===== src/rtl/fft_frame_seq.sv =====
// Frame sequencer around an in-place FFT core: loads one frame into RAM
// (zero-padding short frames), starts the core, waits for done, then
// streams the frame back out (optionally bit-reversed) with back-pressure.
module fft_frame_seq #(
    parameter int N_LOG2 = 9,
    parameter int DW     = 32,
    parameter int BITREV = 1
) (
    input  logic              i_clk,
    input  logic              i_rst,
    input  logic              i_enable,
    input  logic [DW:0]       i_data,
    input  logic              i_data_valid,
    output logic              o_data_ready,
    output logic              o_wr_en,
    output logic [N_LOG2-1:0] o_wr_addr,
    output logic [DW-1:0]     o_wr_data,
    output logic              o_fft_start,
    input  logic              i_fft_done,
    output logic              o_rd_en,
    output logic [N_LOG2-1:0] o_rd_addr,
    input  logic [DW-1:0]     i_rd_data,
    output logic [DW-1:0]     o_data,
    output logic              o_data_valid,
    output logic              o_data_last,
    input  logic              i_data_ready,
    output logic [N_LOG2-1:0] o_index,
    output logic [2:0]        o_state
);

    typedef enum logic [2:0] {
        S_IDLE    = 3'd0,
        S_LOAD    = 3'd1,
        S_PAD     = 3'd2,
        S_COMPUTE = 3'd3,
        S_WAIT    = 3'd4,
        S_UNLOAD  = 3'd5
    } state_t;

    localparam logic [N_LOG2-1:0] LAST_IDX = '1;

    state_t            state;
    logic [N_LOG2-1:0] index;
    logic              rd_all;      // every read address of the frame has been issued

    // Read pipeline: request in flight (RAM latency 1) and its last-word tag
    logic              rd_vld_p1;
    logic              rd_last_p1;

    // Two-entry output buffer
    logic [DW-1:0]     buf_data [2];
    logic              buf_last [2];
    logic              wptr;
    logic              rptr;
    logic [1:0]        cnt;

    logic              accept;
    logic              pop;
    logic [2:0]        credit;
    logic              rd_issue;

    function automatic logic [N_LOG2-1:0] bit_reverse(input logic [N_LOG2-1:0] a);
        logic [N_LOG2-1:0] r;
        for (int i = 0; i < N_LOG2; i++) begin
            r[i] = a[N_LOG2-1-i];
        end
        return r;
    endfunction

    // Handshakes, RAM ports and read-issue credit derived from registered state
    always_comb begin
        accept       = (state == S_LOAD) && i_data_valid;
        o_data_valid = (cnt != 2'd0);
        pop          = o_data_valid && i_data_ready;
        // A word leaving this cycle frees its slot for a read issued now
        credit       = {1'b0, cnt} + {2'b00, rd_vld_p1} - {2'b00, pop};
        rd_issue     = (state == S_UNLOAD) && !rd_all && (credit < 3'd2);

        o_data_ready = (state == S_LOAD);
        o_wr_en      = accept || (state == S_PAD);
        o_wr_addr    = index;
        o_wr_data    = accept ? i_data[DW-1:0] : '0;
        o_fft_start  = (state == S_COMPUTE);
        o_rd_en      = rd_issue;
        o_rd_addr    = '0;
        if (state == S_UNLOAD) begin
            o_rd_addr = (BITREV != 0) ? bit_reverse(index) : index;
        end
        o_data       = o_data_valid ? buf_data[rptr] : '0;
        o_data_last  = o_data_valid && buf_last[rptr];
        o_index      = index;
        o_state      = state;
    end

    // Frame sequencing FSM and shared load/unload counter
    always_ff @(posedge i_clk) begin
        if (i_rst) begin
            state  <= S_IDLE;
            index  <= '0;
            rd_all <= 1'b0;
        end else begin
            case (state)
                S_IDLE: begin
                    if (i_enable) begin
                        state <= S_LOAD;
                        index <= '0;
                    end
                end
                S_LOAD: begin
                    if (accept) begin
                        if (index == LAST_IDX) begin
                            state <= S_COMPUTE;
                        end else begin
                            index <= index + 1'b1;
                            if (i_data[DW]) state <= S_PAD;
                        end
                    end
                end
                S_PAD: begin
                    if (index == LAST_IDX) state <= S_COMPUTE;
                    else                   index <= index + 1'b1;
                end
                S_COMPUTE: state <= S_WAIT;
                S_WAIT: begin
                    if (i_fft_done) begin
                        state  <= S_UNLOAD;
                        index  <= '0;
                        rd_all <= 1'b0;
                    end
                end
                S_UNLOAD: begin
                    if (rd_issue) begin
                        if (index == LAST_IDX) rd_all <= 1'b1;
                        else                   index  <= index + 1'b1;
                    end
                    if (pop && o_data_last) begin
                        if (i_enable) begin
                            state <= S_LOAD;
                            index <= '0;
                        end else begin
                            state <= S_IDLE;
                        end
                    end
                end
                default: state <= S_IDLE;
            endcase
        end
    end

    // Read-in-flight tracking and output buffer occupancy
    always_ff @(posedge i_clk) begin
        if (i_rst) begin
            rd_vld_p1  <= 1'b0;
            rd_last_p1 <= 1'b0;
            wptr       <= 1'b0;
            rptr       <= 1'b0;
            cnt        <= 2'd0;
        end else begin
            rd_vld_p1  <= rd_issue;
            rd_last_p1 <= rd_issue && (index == LAST_IDX);
            if (rd_vld_p1) wptr <= ~wptr;
            if (pop)       rptr <= ~rptr;
            cnt <= cnt + {1'b0, rd_vld_p1} - {1'b0, pop};
        end
    end

    // Output buffer storage: capture returning RAM data one cycle after the read
    always_ff @(posedge i_clk) begin
        if (rd_vld_p1) begin
            buf_data[wptr] <= i_rd_data;
            buf_last[wptr] <= rd_last_p1;
        end
    end

endmodule


===== config.mk =====
export PLATFORM = ihp-sg13g2
export DESIGN_NAME = fft_frame_seq
export DESIGN_NICKNAME = d
export VERILOG_FILES = /design/src/rtl/fft_frame_seq.sv
export SDC_FILE = /design/constraint.sdc
export NUM_CORES = 1
export LEC_CHECK = 0
export ABC_AREA = 1
export BUFFER_PORTS_ARGS = -buffer_cell sg13g2_buf_1
export CAP_MARGIN = 15
export CORE_UTILIZATION = 30
export DETAILED_ROUTE_END_ITERATION = 10
export PLACE_DENSITY = 0.52
export SLEW_MARGIN = 20
export SYNTH_ARGS = -nofsm -noshare
export SYNTH_HDL_FRONTEND = slang
export SYNTH_SLANG_ARGS = --single-unit

===== constraint.sdc =====
create_clock -name i_clk -period 1.3 [get_ports i_clk]
set_input_delay 0.195 -clock i_clk [delete_from_list [all_inputs] [get_ports i_clk]]
set_output_delay 0.195 -clock i_clk [all_outputs]
set_load 0.005 [all_outputs]

# After elaboration in Yosys (flattened, before gate mapping)
# Memories as Yosys holds them, arrays and structs flattened. A register that Yosys moved wholly into a read port is not among the register bits.
# Cells that the tools add are included.
[word_totals] memories=2 regBits=19 ram_bits=66 out_inout_bits=100 word_cells=78 in_bits=71
[op_classes] mux=30 n_eq_ne=14 addsub=5 n_bitwise=2 reduce_logical=16 n_lt_le_gt_ge=1
[mem_list] memory="buf_data" depth=2 word_bits=32 rd=1 rd_clocked_by_memory_dff=1 write_ports=1 line="51" text="logic [DW-1:0] buf_data [2];"
[mem_list] memory="buf_last" depth=2 word_bits=1 rd=1 rd_clocked_by_memory_dff=1 write_ports=1 line="52" text="logic buf_last [2];"
[op_table] op="$mux 9" n=8
[op_table] op="$mux 32" n=2
[op_table] op="$pmux 9 s5" n=1
[op_table] op="$mux 3" n=7
[op_table] op="$pmux 3 s6" n=1
[op_table] op="$mux 1" n=10
[op_table] op="$add 9x1->9 const B" n=1
[op_table] op="$eq 9x9->1 const B" n=1
[op_table] op="$ne 2x1->1 const B" n=4
[op_table] op="$reduce_and 4->1" n=2
[op_table] op="$logic_and 1x1->1" n=7
[op_table] op="$eq 3x2->1 const B" n=2
[op_table] op="$eq 3x3->1 const B" n=2
[op_table] op="$ne 2x2->1 const B" n=3
[op_table] op="$reduce_and 6->1" n=1
[op_table] op="$reduce_bool 5->1" n=1
[op_table] op="$reduce_bool 2->1" n=2
[op_table] op="$add 2x1->3" n=1
[op_table] op="$eq 3x1->1 const B" n=1
[op_table] op="$logic_not 3->1" n=1
[op_table] op="$lt 3x2->1 const B" n=1
[op_table] op="$ne 3x2->1 const B" n=1
[op_table] op="$sub 3x1->3" n=1
[op_table] op="$add 2x1->2" n=1
[op_table] op="5 further kinds" n=6

# Longest topological paths before layout
# Gate-level depths: netlist of run 1.
[depth] depth_word=9 depth_mapped=11 ltp_nobuf=10

# Worst setup path before layout of run 1
# OpenSTA, ideal clock, no wires.
[synth_timing] path_type="flip-flop to flip-flop" start="reg index[0] (netlist: o_index[0])" end="reg state[0] (netlist: o_state[0])" path_buffers=1 required_ps=1182 arrival_time_ps=1012 stages_incl_launch_ff=10 setup_ps=118 setup_slack_ps=170 path_cell_list="dfrbpq_1 -> nand2_2 -> nor2b_2 -> nand3_1 -> nor3_2 -> nand3_1 -> buf_4 -> a21oi_2 -> nand2_2 -> nor2b_1"
[synth_between] elab_chain_len=4 elab_cells_between_ends=7
[synth_rtl] element="from (decl)" line="43" text="logic [N_LOG2-1:0] index;"
[synth_rtl] element="from (signal assigned)" line="114" text="index <= index + 1'b1;"
[synth_rtl] element="from (signal assigned)" line="121" text="else index <= index + 1'b1;"
[synth_rtl] element="from (signal assigned)" line="134" text="else index <= index + 1'b1;"
[synth_rtl] element="$eq 9x9->1 *" line="111, 120"
[synth_rtl] element="$mux 3" line="111" text="if (index == LAST_IDX) begin"
[synth_rtl] element="$mux 3" line="110" text="if (accept) begin"
[synth_rtl] element="$pmux 3 s6" line="102" text="case (state)"
[synth_rtl] element="to (signal assigned)" line="105" text="state <= S_LOAD;"
[synth_rtl] element="to (signal assigned)" line="112" text="state <= S_COMPUTE;"
[synth_rtl] element="to (signal assigned)" line="120" text="if (index == LAST_IDX) state <= S_COMPUTE;"
[synth_rtl] element="to (decl)" line="42" text="state_t state;"
# Every way passes the cells marked *; elsewhere a longest branch is shown, timed or not. The select of a mux whose other input is x is not followed.
# A chain may end at the register's enable or synchronous reset.

# Worst setup path in the final report of run 1
[layout_timing] start="reg state[2] (netlist: o_state[2])" end="out o_wr_data[20]"
[layout_between] elab_chain_len=3
[layout_rtl] element="from (signal assigned)" line="98" text="state <= S_IDLE;"
[layout_rtl] element="from (signal assigned)" line="105"
[layout_rtl] element="from (signal assigned)" line="112"
[layout_rtl] element="$eq 3x1->1" line="72" text="accept = (state == S_LOAD) && i_data_valid;"
[layout_rtl] element="$logic_and 1x1->1" line="72"
[layout_rtl] element="$mux 32" line="82" text="o_wr_data = accept ? i_data[DW-1:0] : '0;"
[layout_rtl] element="to (decl)" line="17" text="output logic [DW-1:0] o_wr_data,"
# No other way between the ends.

==> results.yml, run 1 <==
place:
  port_buffers: 170
  finalWeightedCongestion: 0.628
  place_hpwl_mm: 14.7
worst_hold_path:
  hold_depth: 3
  worst_hold_path_type: "primary input to flop"
  worst_hold_path.endpoint: "buf_data[1][22]"
  hold_path_startpoint: "i_rd_data[22]"
timing:
  final_min_period_over_clock_period_pct: 98.5
  hold_ws_ns: 0.0872
  worst_pin_slew_ns: 0.204
  grt_setup_unrepaired: "true"
  layout_skew_ns: 0.00414
  setup_viol_count_final: 0
  relSlewSlack_pct: 91.8
  max_freq_mhz: 781
  fin_max_slew_vios: 0
  layout_min_cycle_time_ns: 1.28
  drv_fanout: 1
  report.final.hold_viol_count: 0
power:
  p_leak_uw: 0.992
  power_frac_comb_pct: 24.0
  max-vdd-ir-drop_v: 0.0109
  pwr-share-seq_pct: 48.0
  clock_power_share_pct: 28.0
  pwr_density_cell_nw_per_um2: 803
  power_report.internal_total_uw: 7380
  net-switching-power_uw: 2310
  switching_part_of_the_total_pct: 23.9
layout:
  synthToLayoutAreaGrowth_pct: 45.7
  utilization_pct: 44.8
  ff_latch_area_um2: 4230
  final_layout_size_suffix_gt1_share_pct: 17.6
  fillCellCount: 1729
  nNetsFinal: 993
  insertedDiodeCount: 0
  combined_area_of_the_multi_input_logic_cells_um2: 3330
clock_network:
  cts.path.max_buffers: 2
  cts-htree-levels: 4
  ctsRootBufferMaster: "buf_8"
  cts_made_buffers: 17
  tritoncts: "built"
  clkSinkCount: 86
  clkTransAtPathRegs_ns: 0.03
  clock_insertion_delay_at_the_later_pin_of_the_skew_report_ns: 0.29
  hold_buf_cts: 0
route:
  routedLengthmetal2_mm: 9.27
  metal4_wirelength_um: 73
  detailroute.wirelength.metal3_mm: 9.42
  postRouteAntennaNets: 0
  detail_route.wirelength_mm: 18.8
  detailedRoute.firstPassIterationCount: 4
  starting_drc_count_in_detailed_routing: 128
  route.vias.total: 4376
  remaining_drc_errors: 0
  drt-vias-per-instance: 4.71
  wl_per_cell_um: 20.2
yosys:
  yosysWarnings: 1
  syn-mean-instance-area_um2: 13.9
  synthSimpleGateAreaFrac_pct: 21.5
  combinational_family_with_the_most_area_after_synthesis: "simple AND/OR/NAND/NOR gates"
  synth_compound_gate_area_share_pct: 17.3
  yosys-top-cells-count: "nand2_1, o21ai_1, inv_1"
  post_synth_mux_area_share_pct: 0
  synth_instances: 596
  synth_cell_type_count: 25
  top_cell_type_s_share_of_synthesized_area_pct: 50.9
  post_synthesis_cell_area_um2: 8280
  yosys.area_share.xor_xnor_pct: 0
  synth_seq_cells: 86
  synth_top_cells_by_area: "dfrbpq_1, o21ai_1, nand2_1"
  post-synth-top-count-cell: "nand2_1"
  synthDominantAreaCellType: "dfrbpq_1"
  ys_seq_area_share_pct: 50.9
  synth-main-ff-cell: "dfrbpq_1"
critical_path:
  cp.buffers_inverters: 4
  cp_cell_sequence: "nor2_2 -> inv_2 -> nor2_2 -> nand2_2 -> buf_8 -> buf_16 -> nor2b_1 -> buf_2"
  arrival_ns: 1.09
  reg2regPathDepth: 11
  timing.critical_path.max_delay_family: "buffers and inverters"
  cp_data_required_time_ns: 1.11
  critical_path.reg2reg.endpoint: "o_index[3]"
  critical_path.endpoint_type: "output port"
  timing.reg2reg.setup_slack_ns: 0.07
  worstReg2RegStart: "o_state[1]"
  cp_common_cell: "nor2_2"
  worst_path_largest_cell_delay_ns: 0.20
  crit_path_top_delay_cell: "dfrbpq_2"
  setup.worst_path.class: "flop to output port"
  startpoint_type: "flop"
  critical_path_peak_fanout: 8
floorplan:
  die_height_um: 201
  fp.dieArea_um2: 40500
  design.core.area_um2: 26900
  floorplan.tapcells: 0
  rows: 43
  effective_utilization_at_floorplan_pct: 30.8
  die_width_um: 201
  io_pins: 171
run_status:
  violations_in_the_final_reports: "fanout limit"
  run_status: "finished with violations"
global_route:
  grt_util_all_layers_pct: 6.25
  grt_remaining_overflow: 0
  grt_pass1_wl_mm: 28.5
  first_global_vias: 4680
  grt_start_max_net_pins: 17
  initial_antenna_violation_count: 0
flow_run:
  max-cap-violations: 0
-- sequential cells by signal, indices dropped and copies added (netlist names), named ones only --
name / count
rd_all: 1
cnt: 2
buf_last: 2
o_index: 9
wptr: 1
buf_data: 64
rptr: 1
rd_vld_p1: 1
rd_last_p1: 1
o_state: 3
-- per-layer routing --
| metal | vias to the layer above | global-route usage (%) | part of all wire, % |
|---|---|---|---|
| Metal2 | 1842 | 13.4 | 49 |
| Metal4 | 0 | 0 | 0.39 |
| Metal5 | - | 0 | 0 |
| Metal3 | 20 | 11.7 | 50 |
| Metal1 | 2514 | - | - |
-- area by class of cell --
| class | instances | area share (%) |
|---|---|---|
| Clock buffer | 17 | 6.21 |
| Multi-Input combinational cell | 374 | 27.6 |
| Tie cell | 86 | 5.17 |
| Sequential cell | 86 | 35.0 |
| Inverter | 92 | 4.34 |
| Timing Repair Buffer | 265 | 21.2 |
| Clock inverter | 10 | 0.451 |
-- worst reg2reg max path: cells and delay by family (launching register included) --
kind	cells	stage delay, ns
and+or+nand+nor	5	0.39
AOI/OAI and AO/OA	1	0.07
buffers and inverters	5	0.43
DFF	1	0.21
-- how the worst max path moves through the flow --
stage	cells after the start	slack [ns]	endpoint	startpoint
4_1_cts	7	0.002	o_data[3]	flop
3_5_place_dp	10	0.008	o_index[0]	i_data_ready
5_1_grt	8	-0.08	o_wr_data[24]	o_state[2]
2_1_floorplan	9	0.17	o_state[0]	o_index[0]
6_report	8	0.02	o_wr_data[20]	o_state[2]
3_3_place_gp	10	0.001	o_index[0]	i_data_ready
-- kinds of logic after synthesis --
| group | Yosys count |
|---|---|
| buffers and inverters | 135 |
| other | 1 |
| AOI/OAI and AO/OA | 157 |
| and+or+nand+nor | 217 |
| DFF | 86 |
-- cell usage in the layout (no fill, tap or decap) --
cell type	Yosys	final
a21oi_1	48	45
a21oi_2	1	4
and2_1	1	1
and3_1	1	1
buf_1	38	182
buf_16	0	20
buf_2	2	53
buf_4	2	4
buf_8	1	23
dfrbpq_1	86	78
dfrbpq_2	0	8
inv_1	90	93
inv_2	2	7
inv_4	0	2
nand2_1	118	111
nand2_2	4	11
nand2b_1	4	3
nand2b_2	0	1
nand3_1	10	10
nand3b_1	1	1
nand4_1	3	3
nor2_1	20	18
nor2_2	6	8
nor2b_1	39	21
nor2b_2	1	19
nor3_1	5	5
nor3_2	4	4
o21ai_1	108	108
tiehi	1	86
-- per-stage QoR --
step | setup slack (ns) | setup TNS [ns] | area [um^2] | cells | power [uW]
after CTS | 0.00178 | 0 | 11500 | 919 | 9450
after floorplan | 0.170 | 0 | 8900 | 681 | 5880
after global routing | -0.0778 | -1.72 | 12100 | 930 | 10200
after detailed placement | 0.00845 | 0 | 10300 | 876 | 6480
final | 0.0193 | 0 | 12100 | 930 | 9690
after global placement | 0.00143 | 0 | 10300 | 876 | 6490
-- power by group through the flow --
stage | clock, uW | sequential [uW] | combinational (uW)
CTS | 2790 | 4660 | 2000
global route | 2890 | 4710 | 2630
finish | 2720 | 4650 | 2320
detailed placement | 0 | 4690 | 1790
floorplan | 0 | 4630 | 1260
global placement | 0 | 4690 | 1810
-- repair_timing --
item                                    in CTS  in global routing
setup buffers                               18                 16
resized for setup                           56                 92
pin swaps                                    5                 13
endpoints found under the setup margin      76                 88
gates cloned                                 0                  0
No activity file was read; power rests on OpenSTA's default activity.
==> run 2, diff against run 1 <==
Settings changed: CORE_ASPECT_RATIO set to 1.2.
==> run 2 against run 1 <==
Cell area is 0.33% higher. Fmax is 7.0% lower. Largest cell class unchanged. The run ends with fanout limit, setup timing unresolved. Sequential share of layout area is 0.12 points lower. Clock power hardly changed. Core utilization is 0.24 points higher. Highest routed layer unchanged. Cell count is 1.3% higher. Power is 0.17% higher.
==> results.yml, run 2 (synthesized netlist as in run 1, its figures left out) <==
route:
  metal4_wirelength_um: 185
  wl_per_cell_um: 20.5
  starting_drc_count_in_detailed_routing: 155
  postRouteAntennaNets: 0
  drt-vias-per-instance: 4.77
  route.vias.total: 4489
  detail_route.wirelength_mm: 19.3
  detailroute.wirelength.metal3_mm: 9.19
  remaining_drc_errors: 0
  routedLengthmetal2_mm: 9.91
  detailedRoute.firstPassIterationCount: 4
floorplan:
  die_width_um: 187
  design.core.area_um2: 26900
  die_height_um: 217
  fp.dieArea_um2: 40500
  rows: 47
  floorplan.tapcells: 0
  io_pins: 171
  effective_utilization_at_floorplan_pct: 30.8
layout:
  post_layout_nonfiller_instances: 942
  largest-register: "buf_data"
  fillCellCount: 1675
  nNetsFinal: 1005
  combined_area_of_the_multi_input_logic_cells_um2: 3390
  largest_register_ffs: 64
  final_common_cell: "buf_1"
  insertedDiodeCount: 0
  synthToLayoutAreaGrowth_pct: 46.2
  final_layout_size_suffix_gt1_share_pct: 17.7
  ff_latch_area_um2: 4230
  layout_common_cells: "buf_1, nand2_1, o21ai_1"
place:
  placed_cells: 874
  place_hpwl_mm: 14.9
  port_buffers: 170
  finalWeightedCongestion: 0.647
  place_ws_ns: 0.0260
timing:
  drv_fanout: 1
  grt_setup_unrepaired: "true"
  relSlewSlack_pct: 92.4
  layout_min_cycle_time_ns: 1.38
  worst_slack_ns: -0.0773
  fin_max_slew_vios: 0
  worst_pin_slew_ns: 0.191
  setup-tns-final_ns: -0.117
  hold_ws_ns: 0.0807
  max_freq_mhz: 726
  layout_skew_ns: 0.0253
  report.final.hold_viol_count: 0
  setup_viol_count_final: 2
  final_min_period_over_clock_period_pct: 106
critical_path:
  reg2regPathDepth: 15
  worstReg2RegStart: "cnt[0]"
  critical_path.reg2reg.endpoint: "cnt[0]"
  setup.worst_path.class: "flop to flop"
  crit_path_top_delay_cell: "dfrbpq_2"
  cp.buffers_inverters: 11
  startpoint_type: "flop"
  timing.critical_path.max_delay_family: "buffers and inverters"
  cp_cell_sequence: "inv_4 -> nand3_1 -> nand2_2 -> buf_1 -> buf_1 -> buf_1 -> buf_1 -> buf_1 -> buf_1 -> buf_1 -> buf_1 -> buf_1 -> buf_1 -> o21ai_1 -> nor2b_1"
  worst_path_largest_cell_delay_ns: 0.20
  critical_path_peak_fanout: 3
  critical_path.endpoint_type: "flop"
  cp_common_cell: "buf_1"
  arrival_ns: 1.56
  cp_data_required_time_ns: 1.48
  timing.reg2reg.setup_slack_ns: -0.08
global_route:
  initial_antenna_violation_count: 0
  grt_util_all_layers_pct: 6.14
  grt_start_max_net_pins: 17
  first_global_vias: 4631
  grt_pass1_wl_mm: 28.8
  grt_remaining_overflow: 0
run_status:
  violations_in_the_final_reports: "fanout limit, setup timing"
  run_status: "finished with violations"
power:
  p_leak_uw: 0.996
  total_power_uw: 9710
  pwr-share-seq_pct: 47.9
  pwr_density_cell_nw_per_um2: 802
  max-vdd-ir-drop_v: 0.0128
  power_frac_comb_pct: 24.0
  clock_power_share_pct: 28.1
  switching_part_of_the_total_pct: 24.3
  power_report.internal_total_uw: 7350
  net-switching-power_uw: 2350
clock_network:
  clkTransAtPathRegs_ns: 0.03
  clock_insertion_delay_at_the_later_pin_of_the_skew_report_ns: 0.31
  cts.path.max_buffers: 2
  tritoncts: "built"
  clkSinkCount: 86
  hold_buf_cts: 0
  cts-htree-levels: 4
  ctsRootBufferMaster: "buf_8"
  cts_made_buffers: 17
worst_hold_path:
  worst_hold_path_type: "primary input to flop"
  hold_path_startpoint: "i_rd_data[6]"
  worst_hold_path.endpoint: "buf_data[0][6]"
  hold_depth: 3
flow_run:
  max-cap-violations: 0
-- run 2: what timing repair did --
| item | 4_1_cts | 5_1_grt |
|---|---|---|
| gates resized for setup | 35 | 125 |
| setup buffers | 8 | 35 |
| pin swaps | 1 | 10 |
| endpoints found under the setup margin | 75 | 84 |
-- run 2: how the worst max path moves through the flow --
stage                     startpoint    endpoint  slack [ns]  cells after the start
after detailed placement        flop  o_index[0]        0.03                      8
after floorplan           o_index[0]  o_state[0]        0.17                      9
after global routing          cnt[0]      cnt[0]       -0.21                     15
after global placement          flop  o_index[0]        0.04                      9
final                         cnt[0]      cnt[0]       -0.08                     15
after CTS                     cnt[1]  o_data[28]       -0.03                      7
-- run 2: layout make-up --
type                    count  area share, %
inverters                  92           4.30
repair buffers            277           21.0
tie cells                  86           5.15
clock inverters            10          0.449
multi-input cells         374           28.0
flip-flops and latches     86           34.9
clock buffers              17           6.19
-- run 2: per-layer routing --
layer / vias up / share of wire, % / global-route usage, %
Metal1: 2542 / - / -
Metal2: 1897 / 51 / 13.8
Metal3: 50 / 48 / 10.9
Metal4: 0 / 0.96 / 0
Metal5: - / 0 / 0
-- run 2: tightest hold or removal path, delay by kind of cell --
| kind | cells | cell delay (ns) |
|---|---|---|
| compound gates | 1 | 0.06 |
| buf+inv | 2 | 0.10 |
-- run 2: power groups by stage --
| stage | Sequential, uW | Combinational, uW | Clock [uW] |
|---|---|---|---|
| detailed placement | 4690 | 1770 | 0 |
| global route | 4700 | 2630 | 2930 |
| CTS | 4650 | 1890 | 2810 |
| global placement | 4690 | 1780 | 0 |
| floorplan | 4630 | 1260 | 0 |
| finish | 4650 | 2330 | 2730 |
-- run 2: metrics by stage --
step	area (um^2)	utilization, %
2_1_floorplan	8900	-
3_3_place_gp	10300	38.3
6_report	12100	45.1
5_1_grt	12100	45.1
4_1_cts	11300	41.9
3_5_place_dp	10300	38.3
